Note: the PDK is modified. The flow below ran on ASAP7 with modified .lib files, in which the cells' delays, pin capacitances and power were randomly rescaled. The results are therefore not those of the original ASAP7. The other PDK files (.lef, .gds, wire RC) are unchanged.

<file path="src/rtl/lc3b_pkg.sv">
// Shared LC-3b control definitions.
//   WORD_W       datapath word width
//   R7_IDX       register-file index of the TRAP link register
//   trap_state_e TRAP sequencer state encoding
//   cnt_width()  bit width of a counter that must reach limit-1 (minimum 1)
package lc3b_pkg;

   localparam int WORD_W = 16;
   localparam logic [2:0] R7_IDX = 3'd7;

   typedef enum logic [1:0] {
      IDLE  = 2'd0,
      SAVE  = 2'd1,
      FETCH = 2'd2,
      LOAD  = 2'd3
   } trap_state_e;

   function automatic int cnt_width(input int limit);
      if (limit <= 2) return 1;
      return $clog2(limit);
   endfunction

endpackage

</file>
<file path="src/rtl/trap_ctrl_if.sv">
// Memory read handshake between the TRAP sequencer and the memory.
//   mem_req   request, held until mem_ready is seen
//   mem_addr  vector-table word address
//   mem_rdata read data, valid with mem_ready
//   mem_ready read completion
// master: the sequencer side; slave: the memory side.
interface trap_ctrl_if;

   logic                      mem_req;
   logic [lc3b_pkg::WORD_W-1:0] mem_addr;
   logic [lc3b_pkg::WORD_W-1:0] mem_rdata;
   logic                      mem_ready;

   modport master (
      output mem_req,
      output mem_addr,
      input  mem_rdata,
      input  mem_ready
   );

   modport slave (
      input  mem_req,
      input  mem_addr,
      output mem_rdata,
      output mem_ready
   );

endinterface

</file>
<file path="src/rtl/trap_ctrl_zext.sv">
// Zero-extension of a narrow field to a wider word.
//   din   IN_W-bit input field
//   dout  OUT_W-bit result, upper bits zero
module trap_ctrl_zext #(
   parameter int IN_W  = 8,
   parameter int OUT_W = 16
) (
   input  logic [IN_W-1:0]  din,
   output logic [OUT_W-1:0] dout
);

   assign dout = {{(OUT_W-IN_W){1'b0}}, din};

endmodule

</file>
<file path="src/rtl/trap_ctrl.sv">
// LC-3b TRAP sequencer: saves the return PC to R7, reads the service-routine
// address from the vector table and loads it into the PC.
//   clk, rst_n          clock, async active-low reset
//   start               TRAP request (accepted only in IDLE)
//   trapvect8, pc_in    vector and incremented PC, captured with start
//   busy                high whenever not IDLE
//   mem                 vector-table read handshake (master side)
//   r7_we, r7_data      R7 write strobe and data
//   pc_we, pc_data      PC load strobe and data
//   done, err           completion / timeout-abort pulses
//
// state | meaning
// IDLE  | waiting for start
// SAVE  | r7_we strobed with the return PC
// FETCH | mem_req held until mem_ready or timeout
// LOAD  | pc_we and done strobed with the fetched address
module trap_ctrl
   import lc3b_pkg::*;
#(
   parameter int ADDR_SHIFT = 1,
   parameter int TIMEOUT    = 255
) (
   input  logic              clk,
   input  logic              rst_n,
   input  logic              start,
   input  logic [7:0]        trapvect8,
   input  logic [WORD_W-1:0] pc_in,
   output logic              busy,
   trap_ctrl_if.master       mem,
   output logic              r7_we,
   output logic [WORD_W-1:0] r7_data,
   output logic              pc_we,
   output logic [WORD_W-1:0] pc_data,
   output logic              done,
   output logic              err
);

   localparam int CNT_W = cnt_width(TIMEOUT);
   localparam logic [CNT_W-1:0] CNT_LAST = CNT_W'((TIMEOUT > 0) ? TIMEOUT - 1 : 0);
   localparam bit TO_EN = (TIMEOUT != 0);

   trap_state_e       state;
   logic [CNT_W-1:0]  wait_cnt;
   logic [WORD_W-1:0] vec_addr;
   logic [WORD_W-1:0] vec_ext;
   logic [WORD_W-1:0] vec_shifted;

   trap_ctrl_zext #(
      .IN_W  (8),
      .OUT_W (WORD_W)
   ) u_zext (
      .din  (trapvect8),
      .dout (vec_ext)
   );

   assign vec_shifted = vec_ext << ADDR_SHIFT;

   // r7_data doubles as the latched return PC; it is loaded on the start edge
   // so that it is already valid while r7_we is high in SAVE.
   always_ff @(posedge clk or negedge rst_n) begin
      if (!rst_n) begin
         state        <= IDLE;
         wait_cnt     <= '0;
         vec_addr     <= '0;
         busy         <= 1'b0;
         mem.mem_req  <= 1'b0;
         mem.mem_addr <= '0;
         r7_we        <= 1'b0;
         r7_data      <= '0;
         pc_we        <= 1'b0;
         pc_data      <= '0;
         done         <= 1'b0;
         err          <= 1'b0;
      end else begin
         r7_we <= 1'b0;
         pc_we <= 1'b0;
         done  <= 1'b0;
         err   <= 1'b0;
         case (state)
            IDLE: begin
               if (start) begin
                  vec_addr <= vec_shifted;
                  r7_data  <= pc_in;
                  r7_we    <= 1'b1;
                  busy     <= 1'b1;
                  state    <= SAVE;
               end
            end
            SAVE: begin
               wait_cnt     <= '0;
               mem.mem_req  <= 1'b1;
               mem.mem_addr <= vec_addr;
               state        <= FETCH;
            end
            FETCH: begin
               // ready is checked first so a completion on the last allowed
               // cycle still counts as success.
               if (mem.mem_ready) begin
                  mem.mem_req <= 1'b0;
                  pc_data     <= mem.mem_rdata;
                  pc_we       <= 1'b1;
                  done        <= 1'b1;
                  state       <= LOAD;
               end else if (TO_EN && (wait_cnt == CNT_LAST)) begin
                  mem.mem_req <= 1'b0;
                  err         <= 1'b1;
                  busy        <= 1'b0;
                  state       <= IDLE;
               end else begin
                  wait_cnt <= wait_cnt + CNT_W'(1);
               end
            end
            LOAD: begin
               busy  <= 1'b0;
               state <= IDLE;
            end
            default: begin
               busy        <= 1'b0;
               mem.mem_req <= 1'b0;
               state       <= IDLE;
            end
         endcase
      end
   end

endmodule

</file>
<file path="src/flat_wrapper.sv">
// flat-port wrapper written by rule: the top's interface ports become plain ports
module trap_ctrl_flat import lc3b_pkg::*;
#(
   parameter int ADDR_SHIFT = 1,
   parameter int TIMEOUT    = 255
)
  (clk, rst_n, start, trapvect8, pc_in, busy, r7_we, r7_data, pc_we, pc_data, done, err, mem_mem_req, mem_mem_addr, mem_mem_rdata, mem_mem_ready);
  trap_ctrl_if mem_i ();
  input  logic clk;
  input  logic rst_n;
  input  logic start;
  input  logic [7:0] trapvect8;
  input  logic [WORD_W-1:0] pc_in;
  output logic busy;
  output logic r7_we;
  output logic [WORD_W-1:0] r7_data;
  output logic pc_we;
  output logic [WORD_W-1:0] pc_data;
  output logic done;
  output logic err;
  output wire logic [$bits(mem_i.mem_req)-1:0] mem_mem_req;
  output wire logic [$bits(mem_i.mem_addr)-1:0] mem_mem_addr;
  input wire logic [$bits(mem_i.mem_rdata)-1:0] mem_mem_rdata;
  input wire logic [$bits(mem_i.mem_ready)-1:0] mem_mem_ready;
  assign mem_mem_req = mem_i.mem_req;
  assign mem_mem_addr = mem_i.mem_addr;
  assign mem_i.mem_rdata = mem_mem_rdata;
  assign mem_i.mem_ready = mem_mem_ready;
  trap_ctrl #(.ADDR_SHIFT(ADDR_SHIFT), .TIMEOUT(TIMEOUT)) u_core (.clk(clk), .rst_n(rst_n), .start(start), .trapvect8(trapvect8), .pc_in(pc_in), .busy(busy), .mem(mem_i), .r7_we(r7_we), .r7_data(r7_data), .pc_we(pc_we), .pc_data(pc_data), .done(done), .err(err));
endmodule
</file>
<file path="config.mk">
export PLATFORM = asap7
export DESIGN_NAME = trap_ctrl_flat
export DESIGN_NICKNAME = d
export VERILOG_FILES = /design/src/rtl/lc3b_pkg.sv /design/src/rtl/trap_ctrl_if.sv /design/src/rtl/trap_ctrl_zext.sv /design/src/rtl/trap_ctrl.sv /design/src/flat_wrapper.sv
export SDC_FILE = /design/constraint.sdc
export NUM_CORES = 1
export LEC_CHECK = 0
export BUFFER_PORTS_ARGS = -buffer_cell BUFx4_ASAP7_75t_R
export CAP_MARGIN = 10
export CORE_UTILIZATION = 55
export CORNER = TC
export DETAILED_ROUTE_END_ITERATION = 7
export PLACE_DENSITY_LB_ADDON = 0.15
export SLEW_MARGIN = 10
export SYNTH_ARGS = -nofsm -noshare
export SYNTH_HDL_FRONTEND = slang
export SYNTH_HIERARCHICAL = 1
export SYNTH_MINIMUM_KEEP_SIZE = 0
export SYNTH_SLANG_ARGS = --single-unit
export TC_NLDM_LIB_FILES = /design/modified/asap7sc7p5t_AO_RVT_TT_nldm_211120.lib /design/modified/asap7sc7p5t_INVBUF_RVT_TT_nldm_220122.lib /design/modified/asap7sc7p5t_OA_RVT_TT_nldm_211120.lib /design/modified/asap7sc7p5t_SIMPLE_RVT_TT_nldm_211120.lib /design/modified/asap7sc7p5t_SEQ_RVT_TT_nldm_220123.lib
</file>
<file path="constraint.sdc">
# times in ps, capacitances in fF
create_clock -name clk -period 290 [get_ports clk]
set_clock_uncertainty 20 [all_clocks]
set_input_delay 29 -clock clk [delete_from_list [all_inputs] [get_ports clk]]
set_output_delay 29 -clock clk [all_outputs]
set_load 0.5 [all_outputs]
</file>
<file path="asap7_excerpts/config.mk">
# Some lines of asap7/config.mk
# A value set with ?= is a default, which the design's own settings replace.
export DONT_USE_CELLS          = *x1p*_ASAP7* *xp*_ASAP7*
export DONT_USE_CELLS          += SDF* ICG*
export IO_PLACER_H             ?= M4
export IO_PLACER_V             ?= M5
export MIN_ROUTING_LAYER       ?= M2
export MIN_CLK_ROUTING_LAYER   ?= M4
export MAX_ROUTING_LAYER       ?= M7
</file>
<file path="asap7_excerpts/tech.lef">
# Some lines of asap7/lef/asap7_tech_1x_201209.lef
LAYER M2
  TYPE ROUTING ;
  DIRECTION HORIZONTAL ;
  WIDTH 0.018 ;
  PITCH 0.045 0.036 ;
END M2
LAYER M3
  TYPE ROUTING ;
  DIRECTION VERTICAL ;
  PITCH 0.036 ;
  WIDTH 0.018 ;
END M3
LAYER M4
  TYPE ROUTING ;
  DIRECTION HORIZONTAL ;
  PITCH 0.048 ;
  WIDTH 0.024 ;
END M4
LAYER M5
  TYPE ROUTING ;
  DIRECTION VERTICAL ;
  PITCH 0.048 ;
  WIDTH 0.024 ;
END M5
LAYER M6
  TYPE ROUTING ;
  DIRECTION HORIZONTAL ;
  PITCH 0.064 ;
  WIDTH 0.032 ;
END M6
LAYER M7
  TYPE ROUTING ;
  DIRECTION VERTICAL ;
  PITCH 0.064 ;
  WIDTH 0.032 ;
  TYPE ROUTING ;
  DIRECTION VERTICAL ;
END M7
# Some lines of asap7/lef/asap7sc7p5t_28_R_1x_220121a.lef
SITE asap7sc7p5t
  CLASS CORE ;
  SIZE 0.054 BY 0.270 ;
END asap7sc7p5t
</file>
<file path="asap7_excerpts/setRC.tcl">
# Some lines of asap7/setRC.tcl
# Resistance in kohm and capacitance in fF, per um of wire. Final timing uses extracted values instead.
set_layer_rc -layer M2 -resistance 4.62311E-02 -capacitance 1.84542E-01
set_layer_rc -layer M3 -resistance 3.63251E-02 -capacitance 1.53955E-01
set_layer_rc -layer M4 -resistance 2.03083E-02 -capacitance 1.89434E-01
set_layer_rc -layer M5 -resistance 1.93005E-02 -capacitance 1.71593E-01
set_layer_rc -layer M6 -resistance 1.18619E-02 -capacitance 1.76146E-01
set_layer_rc -layer M7 -resistance 1.25311E-02 -capacitance 1.47030E-01
set_wire_rc -signal -resistance 3.23151E-02 -capacitance 1.73323E-01
set_wire_rc -clock -resistance 5.13971E-02 -capacitance 1.44549E-01
</file>
<file path="asap7_excerpts/modified/cells.lib">
/* Modified .lib (not the original ASAP7 values) */
/* An excerpt, not the whole library; the values are the modified ones that the flow read. It holds,
   for a selection of cell families, the type with the most total area after synthesis of run 1.
   Some cells of the worst setup path after synthesis of run 1 are included. Delay tables are given
   for some arcs of that path, cut to the rows and columns near its slews and loads. Of an arc's
   conditions, only those that set its delay on the path are kept. The other tables are samples, cut
   to their first index points. Units and nominal conditions, the same in each file, are given once.
   Other cells, attributes and tables are omitted. */
/* /design/modified/asap7sc7p5t_AO_RVT_TT_nldm_211120.lib (modified) */
library (asap7sc7p5t_AO_RVT_TT_nldm_211120) {
  delay_model : table_lookup;
  capacitive_load_unit (1,ff);
  leakage_power_unit : "1pW";
  time_unit : "1ps";
  voltage_unit : "1V";
  nom_voltage : 0.7;
  lu_table_template (delay_template_7x7_x1) {
    variable_1 : input_net_transition;
    variable_2 : total_output_net_capacitance;
  }
  power_lut_template (power_template_7x7_x1) {
    variable_1 : input_transition_time;
    variable_2 : total_output_net_capacitance;
  }
  cell (AO21x1_ASAP7_75t_R) {
    area : 0.08748;
    leakage_power () {
      value : 139.533;
    }
    pin (Y) {
      direction : output;
      function : "(A1 * A2) + (B)";
      timing () {
        related_pin : "A1";
        timing_sense : positive_unate;
        timing_type : combinational;
        cell_rise (delay_template_7x7_x1) {
          index_1 ("5, 10, 20");
          index_2 ("0.72, 1.44, 2.88");
          values ( \
            "16.3236, 19.5276, 25.3494", \
            "17.4083, 20.6107, 26.4272", \
            "19.4007, 22.6064, 28.4348" \
          );
        }
      }
      internal_power () {
        related_pin : "B";
        when : "(!A1 * !A2)";
        rise_power (power_template_7x7_x1) {
          index_1 ("5, 10, 20");
          index_2 ("0.72, 1.44, 2.88");
          values ( \
            "0.115222, 0.119844, 0.123627", \
            "0.11048, 0.11484, 0.118763", \
            "0.105833, 0.109508, 0.114458" \
          );
        }
      }
    }
    pin (A1) {
      direction : input;
      capacitance : 0.594947;
    }
    pin (A2) {
      direction : input;
      capacitance : 0.609921;
    }
    pin (B) {
      direction : input;
      capacitance : 0.610689;
    }
  }
}
/* /design/modified/asap7sc7p5t_INVBUF_RVT_TT_nldm_220122.lib (modified) */
library (asap7sc7p5t_INVBUF_RVT_TT_nldm_211120) {
  lu_table_template (delay_template_7x7_x1) {
    variable_1 : input_net_transition;
    variable_2 : total_output_net_capacitance;
  }
  cell (BUFx2_ASAP7_75t_R) {
    area : 0.0729;
    leakage_power () {
      value : 143.247;
    }
    pin (Y) {
      direction : output;
      function : "A";
      timing () {
        related_pin : "A";
        timing_sense : positive_unate;
        timing_type : combinational;
        cell_rise (delay_template_7x7_x1) {
          index_1 ("5, 10, 20");
          index_2 ("1.44, 2.88");
          values ( \
            "14.911, 17.8304", \
            "16.4762, 19.3343", \
            "19.3207, 22.1981" \
          );
        }
      }
    }
    pin (A) {
      direction : input;
      capacitance : 0.480851;
    }
  }
  cell (INVx1_ASAP7_75t_R) {
    area : 0.04374;
    leakage_power () {
      value : 80.3193;
    }
    pin (Y) {
      direction : output;
      function : "!A";
      timing () {
        related_pin : "A";
        timing_sense : negative_unate;
        timing_type : combinational;
        cell_rise (delay_template_7x7_x1) {
          index_1 ("5, 10");
          index_2 ("0.72, 1.44, 2.88");
          values ( \
            "5.52572, 7.873, 12.4604", \
            "6.95949, 9.29272, 13.8503" \
          );
        }
      }
    }
    pin (A) {
      direction : input;
      capacitance : 0.607529;
    }
  }
}
/* /design/modified/asap7sc7p5t_OA_RVT_TT_nldm_211120.lib (modified) */
library (asap7sc7p5t_OA_RVT_TT_nldm_211120) {
  lu_table_template (delay_template_7x7_x1) {
    variable_1 : input_net_transition;
    variable_2 : total_output_net_capacitance;
  }
  cell (OA21x2_ASAP7_75t_R) {
    area : 0.10206;
    leakage_power () {
      value : 145.814;
    }
    pin (Y) {
      direction : output;
      function : "(A1 * B) + (A2 * B)";
    }
    pin (A1) {
      direction : input;
      capacitance : 0.637887;
    }
    pin (A2) {
      direction : input;
      capacitance : 0.672625;
    }
    pin (B) {
      direction : input;
      capacitance : 0.658552;
    }
  }
  cell (OAI21x1_ASAP7_75t_R) {
    area : 0.11664;
    pin (Y) {
      direction : output;
      function : "(!A1 * !A2) + (!B)";
      timing () {
        related_pin : "B";
        timing_sense : negative_unate;
        timing_type : combinational;
        when : "(!A1 * A2)";
        cell_rise (delay_template_7x7_x1) {
          index_1 ("20, 40");
          index_2 ("0.72, 1.44");
          values ( \
            "6.03624, 7.3659", \
            "8.02962, 9.92394" \
          );
        }
      }
    }
    pin (A1) {
      direction : input;
      capacitance : 1.27926;
    }
    pin (A2) {
      direction : input;
      capacitance : 1.09537;
    }
    pin (B) {
      direction : input;
      capacitance : 1.43829;
    }
  }
}
/* /design/modified/asap7sc7p5t_SIMPLE_RVT_TT_nldm_211120.lib (modified) */
library (asap7sc7p5t_SIMPLE_RVT_TT_nldm_211120) {
  lu_table_template (delay_template_7x7_x1) {
    variable_1 : input_net_transition;
    variable_2 : total_output_net_capacitance;
  }
  power_lut_template (power_template_7x7_x1) {
    variable_1 : input_transition_time;
    variable_2 : total_output_net_capacitance;
  }
  cell (AND2x2_ASAP7_75t_R) {
    area : 0.08748;
    leakage_power () {
      value : 226.177;
    }
    pin (Y) {
      direction : output;
      function : "(A * B)";
      timing () {
        related_pin : "A";
        timing_sense : positive_unate;
        timing_type : combinational;
        cell_rise (delay_template_7x7_x1) {
          index_1 ("5, 10, 20");
          index_2 ("1.44, 2.88");
          values ( \
            "19.2292, 22.775", \
            "20.4278, 23.963", \
            "22.7123, 26.2414" \
          );
        }
      }
    }
    pin (A) {
      direction : input;
      capacitance : 0.599324;
    }
    pin (B) {
      direction : input;
      capacitance : 0.652639;
    }
  }
  cell (NAND2x1_ASAP7_75t_R) {
    area : 0.08748;
    leakage_power () {
      value : 103.096;
    }
    pin (Y) {
      direction : output;
      function : "(!A) + (!B)";
      timing () {
        related_pin : "A";
        timing_sense : negative_unate;
        timing_type : combinational;
        cell_rise (delay_template_7x7_x1) {
          index_1 ("5, 10, 20");
          index_2 ("0.72, 1.44");
          values ( \
            "6.64134, 8.53843", \
            "7.7392, 9.69856", \
            "10.0804, 12.0029" \
          );
        }
      }
    }
    pin (A) {
      direction : input;
      capacitance : 1.21793;
    }
    pin (B) {
      direction : input;
      capacitance : 1.21811;
    }
  }
  cell (NOR2x1_ASAP7_75t_R) {
    area : 0.08748;
    leakage_power () {
      value : 109.964;
    }
    pin (Y) {
      direction : output;
      function : "(!A * !B)";
      timing () {
        related_pin : "A";
        timing_sense : negative_unate;
        timing_type : combinational;
        cell_rise (delay_template_7x7_x1) {
          index_1 ("5, 10, 20");
          index_2 ("0.72, 1.44, 2.88");
          values ( \
            "8.45149, 11.0064, 16.0395", \
            "9.82071, 12.3957, 17.455", \
            "11.9946, 14.86, 19.9464" \
          );
        }
      }
      internal_power () {
        related_pin : "B";
        rise_power (power_template_7x7_x1) {
          index_1 ("5, 10, 20");
          index_2 ("0.72, 1.44, 2.88");
          values ( \
            "0.31019, 0.316269, 0.320638", \
            "0.300356, 0.30971, 0.312305", \
            "0.293604, 0.298588, 0.304126" \
          );
        }
      }
    }
    pin (A) {
      direction : input;
      capacitance : 1.02139;
    }
    pin (B) {
      direction : input;
      capacitance : 1.03752;
    }
  }
  cell (OR2x2_ASAP7_75t_R) {
    area : 0.08748;
    pin (Y) {
      direction : output;
      function : "(A) + (B)";
      timing () {
        related_pin : "A";
        timing_sense : positive_unate;
        timing_type : combinational;
        cell_fall (delay_template_7x7_x1) {
          index_1 ("20, 40, 80");
          index_2 ("1.44, 2.88, 5.76");
          values ( \
            "25.3605, 28.5464, 33.8347", \
            "29.6827, 32.8954, 38.2419", \
            "36.0167, 39.4193, 44.9231" \
          );
        }
      }
    }
    pin (A) {
      direction : input;
      capacitance : 0.679001;
    }
    pin (B) {
      direction : input;
      capacitance : 0.697824;
    }
  }
  cell (OR3x1_ASAP7_75t_R) {
    area : 0.08748;
    leakage_power () {
      value : 119.532;
    }
    pin (Y) {
      direction : output;
      function : "(A) + (B) + (C)";
      timing () {
        related_pin : "C";
        timing_sense : positive_unate;
        timing_type : combinational;
        cell_fall (delay_template_7x7_x1) {
          index_1 ("10, 20, 40");
          index_2 ("1.44, 2.88, 5.76");
          values ( \
            "30.3838, 35.9175, 45.4617", \
            "32.3215, 37.8323, 47.4076", \
            "35.7842, 41.3331, 50.8814" \
          );
        }
      }
    }
    pin (A) {
      direction : input;
      capacitance : 0.792622;
    }
    pin (B) {
      direction : input;
      capacitance : 0.741103;
    }
    pin (C) {
      direction : input;
      capacitance : 0.741486;
    }
  }
  cell (OR5x1_ASAP7_75t_R) {
    area : 0.11664;
    pin (Y) {
      direction : output;
      function : "(A) + (B) + (C) + (D) + (E)";
      timing () {
        related_pin : "E";
        timing_sense : positive_unate;
        timing_type : combinational;
        cell_fall (delay_template_7x7_x1) {
          index_1 ("10, 20");
          index_2 ("0.72, 1.44, 2.88");
          values ( \
            "43.273, 47.4774, 54.2533", \
            "45.0258, 49.235, 56.0053" \
          );
        }
      }
    }
    pin (A) {
      direction : input;
      capacitance : 0.692326;
    }
    pin (B) {
      direction : input;
      capacitance : 0.629354;
    }
    pin (C) {
      direction : input;
      capacitance : 0.627128;
    }
    pin (D) {
      direction : input;
      capacitance : 0.627972;
    }
    pin (E) {
      direction : input;
      capacitance : 0.677965;
    }
  }
  cell (TIELOx1_ASAP7_75t_R) {
    area : 0.04374;
    leakage_power () {
      value : 1.8377;
    }
    pin (L) {
      direction : output;
      function : "0";
    }
  }
  cell (XOR2x2_ASAP7_75t_R) {
    area : 0.16038;
    leakage_power () {
      value : 294.333;
    }
    pin (Y) {
      direction : output;
      function : "(A * !B) + (!A * B)";
      timing () {
        related_pin : "A";
        timing_sense : positive_unate;
        timing_type : combinational;
        when : "!B";
        cell_rise (delay_template_7x7_x1) {
          index_1 ("5, 10, 20");
          index_2 ("1.44, 2.88");
          values ( \
            "12.5425, 14.6697", \
            "13.1994, 15.3251", \
            "14.4173, 16.533" \
          );
        }
      }
    }
    pin (A) {
      direction : input;
      capacitance : 1.2155;
    }
    pin (B) {
      direction : input;
      capacitance : 1.28308;
    }
  }
}
/* /design/modified/asap7sc7p5t_SEQ_RVT_TT_nldm_220123.lib (modified) */
library (asap7sc7p5t_SEQ_RVT_TT_nldm_220123) {
  lu_table_template (delay_template_7x7) {
    variable_1 : input_net_transition;
    variable_2 : total_output_net_capacitance;
  }
  power_lut_template (passive_power_template_7x1) {
    variable_1 : input_transition_time;
  }
  cell (DFFASRHQNx1_ASAP7_75t_R) {
    area : 0.37908;
    leakage_power () {
      value : 386.664;
    }
    pin (QN) {
      direction : output;
      function : "IQN";
      timing () {
        related_pin : "CLK";
        timing_sense : non_unate;
        timing_type : rising_edge;
        cell_fall (delay_template_7x7) {
          index_1 ("5, 10");
          index_2 ("2.88, 5.76, 11.52");
          values ( \
            "57.8058, 69.355, 87.9436", \
            "59.293, 70.8421, 89.4348" \
          );
        }
      }
    }
    pin (CLK) {
      direction : input;
      capacitance : 0.50456;
      internal_power () {
        when : "(!D * !RESETN * !SETN * !QN)";
        rise_power (passive_power_template_7x1) {
          index_1 ("5, 10, 20");
          values ( \
            "0.365809, 0.361828, 0.355142" \
          );
        }
      }
    }
    pin (D) {
      direction : input;
      capacitance : 0.61223;
    }
    pin (RESETN) {
      direction : input;
      capacitance : 0.806371;
    }
    pin (SETN) {
      direction : input;
      capacitance : 1.1766;
    }
    ff (IQN,IQNN) {
      clear : "!SETN";
      clocked_on : "CLK";
      next_state : "!D";
      preset : "!RESETN";
    }
  }
}
</file>
# results with the modified .lib
### Cells and area after synthesis of run 1, for the excerpt's cell types

Cells by type
* DFFASRHQNx1: number 77, area 29.189 µm²
* AO21x1: number 50, area 4.374 µm²
* NOR2x1: number 50, area 4.374 µm²
* INVx1: number 58, area 2.537 µm²
* BUFx2: number 33, area 2.406 µm²
* OA21x2: number 17, area 1.735 µm²
* NAND2x1: number 18, area 1.575 µm²
* AND2x2: number 6, area 0.525 µm²
* XOR2x2: number 3, area 0.481 µm²
* OR3x1: number 5, area 0.437 µm²
* OR2x2: number 4, area 0.350 µm²
* OR5x1: number 3, area 0.350 µm²
* OAI21x1: number 2, area 0.233 µm²
* TIELOx1: number 2, area 0.087 µm²
* other types (12): number 21, area 2.216 µm²
* all cells: number 349, area 50.870 µm²

### Cell delays on the worst setup path before layout of run 1

OpenSTA, ideal clock, no wires.

* kind: reg2reg
* clock arrival at the launching flip-flop: 0.0 ps

Arcs
* DFFASRHQNx1: pins CLK to QN, edges rise to fall, slew at the input 0.0 ps, fanout 4, load 3.61 fF, cell delay 59.3 ps, arrival at the output 59.3 ps
* OR2x2: pins A to Y, edges fall to fall, slew at the input 36.8 ps, fanout 2, load 1.37 fF, cell delay 28.8 ps, arrival at the output 88.1 ps
* OR3x1: pins C to Y, edges fall to fall, slew at the input 10.7 ps, fanout 4, load 2.94 fF, cell delay 36.3 ps, arrival at the output 124.4 ps
* OR3x1: pins C to Y, edges fall to fall, slew at the input 24.6 ps, fanout 2, load 1.95 fF, cell delay 35.1 ps, arrival at the output 159.4 ps
* OR5x1: pins E to Y, edges fall to fall, slew at the input 18.9 ps, fanout 1, load 1.44 fF, cell delay 49.0 ps, arrival at the output 208.5 ps
* OAI21x1: pins B to Y, edges fall to rise, slew at the input 20.1 ps, fanout 1, load 0.61 fF, cell delay 5.9 ps, arrival at the output 214.3 ps

* arrival time: 214.3 ps
* required time: 253.8 ps
* path slack: 39.5 ps

# results with the modified .lib
==> results of run 1 <==
worst min-delay path: stages:
cell and delay (ps):
BUFx2 13, BUFx4 20, BUFx2 15, AO21x1 19
per-layer routing:
metal | up-vias | global-route usage | wire length [µm] | share of wire
M5 | 0 | 0.0343 | 46 | 0.048
M2 | 1961 | 0.193 | 337 | 0.35
M6 | 0 | 0 | 0 | 0
M4 | 64 | 0.0313 | 94 | 0.097
M1 | 1456 | - | - | -
M7 | - | 0 | 0 | 0
M3 | 237 | 0.193 | 487 | 0.50
cell usage in the layout (no fill, tap or decap), types with 2 or more instances in the layout:
master and count:
DFFASRHQNx1 77, OR4x1 3, AND3x1 5, BUFx4 99
OAI21x1 2, BUFx6f 2, OR5x1 3, BUFx3 8
BUFx2 95, OA21x2 17, OR3x1 5, XOR2x2 3
OR2x2 4, NAND2x1 18, NOR2x1 50, TIELOx1 8
BUFx16f 2, AO21x1 50, AND2x2 6, INVx1 58
TIEHIx1 77
flip-flops by register name (all words and copies together), names as in the netlist:
signal,flops
u_core/state,2
u_core/pc_data,16
u_core/busy,1
u_core/wait_cnt,8
u_core/mem.mem_req,1
u_core/r7_we,1
u_core/done,1
u_core/r7_data,16
u_core/mem.mem_addr,15
u_core/vec_addr,15
u_core/err,1
worst paths after layout:
kind                                                 from                                 end  slack [ps]
max                        u_core/wait_cnt[2]$_DFFE_PN0P_      u_core/wait_cnt[5]$_DFFE_PN0P_          19
max reg2reg                u_core/wait_cnt[2]$_DFFE_PN0P_      u_core/wait_cnt[5]$_DFFE_PN0P_          19
min                                      mem_mem_rdata[6]       u_core/pc_data[6]$_DFFE_PN0P_           4
max in group asynchronous                           rst_n      u_core/pc_data[10]$_DFFE_PN0P_         146
min in group asynchronous                           rst_n       u_core/r7_data[8]$_DFFE_PN0P_           4
min reg2reg                u_core/vec_addr[1]$_DFFE_PN0P_  u_core/mem.mem_addr[1]$_DFFE_PN0P_          28
cell type report:
class / instances / area [µm²]
clock buffer: 15 / 1.75
clock inverter: 1 / 0.102
fill: 425 / 18.2
inverter: 59 / 2.60
multi-input combinational: 171 / 15.8
sequential: 77 / 29.2
tap: 70 / 2.04
tie: 85 / 3.72
timing repair buffer: 191 / 16.9
power breakdown:
part | internal, mW | switching [mW]
clock | 0.181 | 0.111
sequential | 0.689 | 0.0985
combinational | 0.574 | 0.283
total | 1.44 | 0.492
metrics by stage:
| stage | cell area (µm²) | utilization | worst slack (ps) |
|---|---|---|---|
| 4_1_cts | 72.0 | 0.797 | 19.6 |
| 5_1_grt | 72.1 | 0.799 | 14.7 |
| 3_5_place_dp | 64.0 | 0.709 | 28.0 |
| 3_3_place_gp | 64.0 | 0.709 | 32.8 |
| 2_1_floorplan | 54.4 | - | 39.5 |
| 6_report | 72.1 | 0.799 | 18.7 |
==> impl_metrics.json, run 1 <==
{
  "die_y_um": 11.6,
  "dpl.hpwl_um": 637,
  "overflow": 0,
  "clk_latency_ps": 55,
  "finalSetupViolCount": 0,
  "vias": 3718,
  "drtPass1Iterations": 3,
  "cts-root-buf": "BUFx2",
  "period_minus_slack_ps": 271,
  "startpoint_type": "flop",
  "cts_setup_buffers": 0,
  "nets": 638,
  "routed_via_density": 5.56,
  "ir_drop_uv": 9210,
  "fmax_mhz": 3690,
  "drc": 0,
  "gp_congestion": 0.536,
  "cp_cell_sequence": "OR2x2, OR3x1, OR3x1, OR5x1, OAI21x1",
  "h-tree-depth": 3,
  "outcome": "complete, no violations",
  "path_clk_slew_ps": 36,
  "p_per_area_nw_per_um2": 26800,
  "cap_violations": 0,
  "slowest_stage": "DFFASRHQNx1",
  "first_iter_violations": 107,
  "arrival_ps": 288,
  "cts_hold_buf": 84,
  "p_leak_nw": 58.3,
  "cts_resized": 0,
  "netlist_instances": 348,
  "port_buffers": 96,
  "cts_made_buffers": 9,
  "core_um2": 90.3,
  "crit_cells": 5,
  "whs_path_depth": 4,
  "die_w_um": 11.6,
  "hold_path_class": "in -> reg",
  "critPathMaxStageDelay_ps": 70,
  "syn_avg_cell_area_um2": 0.146,
  "drt_wl_total_um": 965,
  "grt_max_degree": 76,
  "crit_path_frequent_cell": "OR3x1",
  "critical_path_required_ps": 307,
  "die_area_um2": 135,
  "fin_cells": 669,
  "fin_hold_ws_ps": 3.99,
  "crit_type": "reg -> reg",
  "slew_headroom": 0.402,
  "track_usage": 0.0919,
  "finalHoldViolCount": 0,
  "dp.cells": 567,
  "n_antenna_cell": 0,
  "area_growth_pct": 42.0,
  "cts.sinks": 77,
  "drive_gt1_frac": 0.399,
  "wl_per_cell_um": 1.44,
  "pin_count": 98,
  "period_share": 0.936,
  "ff2ff_path_depth": 5,
  "grt_pass1_wl_um": 1630,
  "total_power_mw": 1.94,
  "cts_tree": "done",
  "path_max_fanout": 4,
  "clk_path_buf_depth": 2,
  "ant_nets": 0,
  "end_kind": "flop",
  "fin_tns_setup_ps": 0,
  "netlist_area_um2": 50.8,
  "ys_warn_count": 34,
  "drv_slew": 0,
  "timing.critical_path.buf_inv": 0,
  "rows": 35,
  "first_global_vias": 3670,
  "rsz0062_at_grt": "no",
  "cp_top_family": "simple AND/OR/NAND/NOR gates",
  "initial_core_util": 0.562,
  "max_slew.worst_pin.slew_ps": 191
}
Power figures use the tool's default switching activity.
==> run 2, diff against run 1 <==
PLACE_DENSITY_LB_ADDON = 0.12   (was 0.15)
# results with the modified .lib
==> impl_metrics.json, run 2 (synthesis results as in run 1) <==
{
  "slowest_stage": "DFFASRHQNx1",
  "fmax_mhz": 3770,
  "die_y_um": 11.6,
  "p_per_area_nw_per_um2": 25900,
  "clk_path_buf_depth": 2,
  "crit_path_frequent_cell": "OR3x1",
  "cts.sinks": 77,
  "period_minus_slack_ps": 265,
  "cp_cell_sequence": "OR2x2, OR3x1, OR3x1, OR5x1, OAI21x1",
  "ant_nets": 0,
  "startpoint_type": "flop",
  "rows": 35,
  "grt_pass1_wl_um": 1630,
  "cts_hold_buf": 85,
  "cts_made_buffers": 9,
  "critPathMaxStageDelay_ps": 71,
  "outcome": "complete, but fails checks",
  "ff2ff_path_depth": 5,
  "overflow": 0,
  "final_cell_mix": "BUFx2 (119), BUFx4 (96), DFFASRHQNx1 (77), TIEHIx1 (77), INVx1 (58)",
  "top_regs": "u_core/pc_data: 16 flops, u_core/r7_data: 16 flops",
  "area_growth_pct": 45.7,
  "wl_per_cell_um": 1.46,
  "slew_headroom": 0.378,
  "r2r_start": "u_core/wait_cnt[2]$_DFFE_PN0P_",
  "vias": 3868,
  "violations": "negative hold slack",
  "die_w_um": 11.6,
  "path_max_fanout": 4,
  "path_clk_slew_ps": 36,
  "r2r_slack_ps": 25,
  "pin_count": 98,
  "gp_congestion": 0.519,
  "crit_type": "reg -> reg",
  "period_share": 0.914,
  "port_buffers": 96,
  "cts_tree": "done",
  "max_slew.worst_pin.slew_ps": 199,
  "drv_slew": 0,
  "finalSetupViolCount": 0,
  "cts_resized": 0,
  "layout_commonest_cell": "BUFx2",
  "core_um2": 90.3,
  "routed_via_density": 5.57,
  "drt_wl_total_um": 1020,
  "utilization": 0.820,
  "ir_drop_uv": 9680,
  "cts_setup_buffers": 0,
  "cts-root-buf": "BUFx2",
  "critical_path_required_ps": 315,
  "fillers": 423,
  "dpl.hpwl_um": 648,
  "drc": 0,
  "p_leak_nw": 60.6,
  "nets": 664,
  "fin_hold_ws_ps": -6.98,
  "hold_path_class": "in -> async",
  "arrival_ps": 290,
  "initial_core_util": 0.562,
  "grt_max_degree": 74,
  "drtPass1Iterations": 3,
  "die_area_um2": 135,
  "end_kind": "flop",
  "h-tree-depth": 3,
  "n_antenna_cell": 0,
  "first_iter_violations": 137,
  "track_usage": 0.0927,
  "finalHoldViolCount": 4,
  "rsz0062_at_grt": "no",
  "first_global_vias": 3590,
  "clk_latency_ps": 55,
  "regToRegEndpoint": "u_core/wait_cnt[5]$_DFFE_PN0P_",
  "drive_gt1_frac": 0.424,
  "fin_tns_setup_ps": 0,
  "cap_violations": 0
}
run 2: changes by cell type in the layout (fill, tap and decap cells not counted), moves of 2 or more:
cell    previous run  this run
BUFx4             99        96
INVx4              0         3
BUFx2             95       119
INVx3              0         2
BUFx6f             2         7
BUFx3              8         5
run 2: report_power, final:
part	switching, mW	internal [mW]
registers	0.0970	0.689
logic	0.291	0.598
clock network	0.118	0.121
total	0.506	1.41
run 2: metrics by stage:
step	hold slack (ps)	power [mW]	std cells	setup slack [ps]	instance area, µm²
6_report	-6.98	1.91	695	24.8	74.0
5_1_grt	-0.536	1.97	695	19.9	74.0
3_3_place_gp	34.4	1.64	569	32.4	64.5
2_1_floorplan	-9.20	1.30	430	39.5	54.4
3_5_place_dp	34.3	1.65	569	27.0	64.5
4_1_cts	0.158	1.90	670	25.7	72.2
run 2: critical path: cells and delay by family, from the launching register on:
family,cells,cell delay (ps)
simple gates,4,155
flops,1,71
compound gates,1,7
run 2: per-layer routing:
| layer | vias up | routed length, µm | share of wire | global-route usage |
|---|---|---|---|---|
| M7 | - | 0 | 0 | 0 |
| M1 | 1508 | - | - | - |
| M5 | 0 | 43 | 0.042 | 0.0285 |
| M3 | 252 | 529 | 0.52 | 0.189 |
| M4 | 56 | 92 | 0.091 | 0.0396 |
| M6 | 0 | 0 | 0 | 0 |
| M2 | 2052 | 350 | 0.34 | 0.199 |
run 2: layout make-up:
class	count	area, µm²	area share
Clock buffer	11	1.12	0.0152
Clock inverter	5	0.408	0.00552
Inverter	59	2.60	0.0351
Multi-Input combinational cell	171	15.8	0.214
Sequential cell	77	29.2	0.394
Tap cell	70	2.04	0.0276
Tie cell	85	3.72	0.0502
Timing Repair Buffer	217	19.1	0.258
run 2: worst max-delay path by stage:
| stage | start | end | cells after the start |
|---|---|---|---|
| 6_report | u_core/wait_cnt[2]$_DFFE_PN0P_ | u_core/wait_cnt[5]$_DFFE_PN0P_ | 5 |
| 5_1_grt | u_core/wait_cnt[2]$_DFFE_PN0P_ | u_core/wait_cnt[5]$_DFFE_PN0P_ | 5 |
| 4_1_cts | u_core/wait_cnt[2]$_DFFE_PN0P_ | u_core/wait_cnt[5]$_DFFE_PN0P_ | 5 |
| 3_5_place_dp | u_core/wait_cnt[2]$_DFFE_PN0P_ | u_core/wait_cnt[5]$_DFFE_PN0P_ | 5 |
| 3_3_place_gp | u_core/wait_cnt[2]$_DFFE_PN0P_ | u_core/wait_cnt[5]$_DFFE_PN0P_ | 5 |
| 2_1_floorplan | u_core/wait_cnt[2]$_DFFE_PN0P_ | u_core/wait_cnt[5]$_DFFE_PN0P_ | 5 |
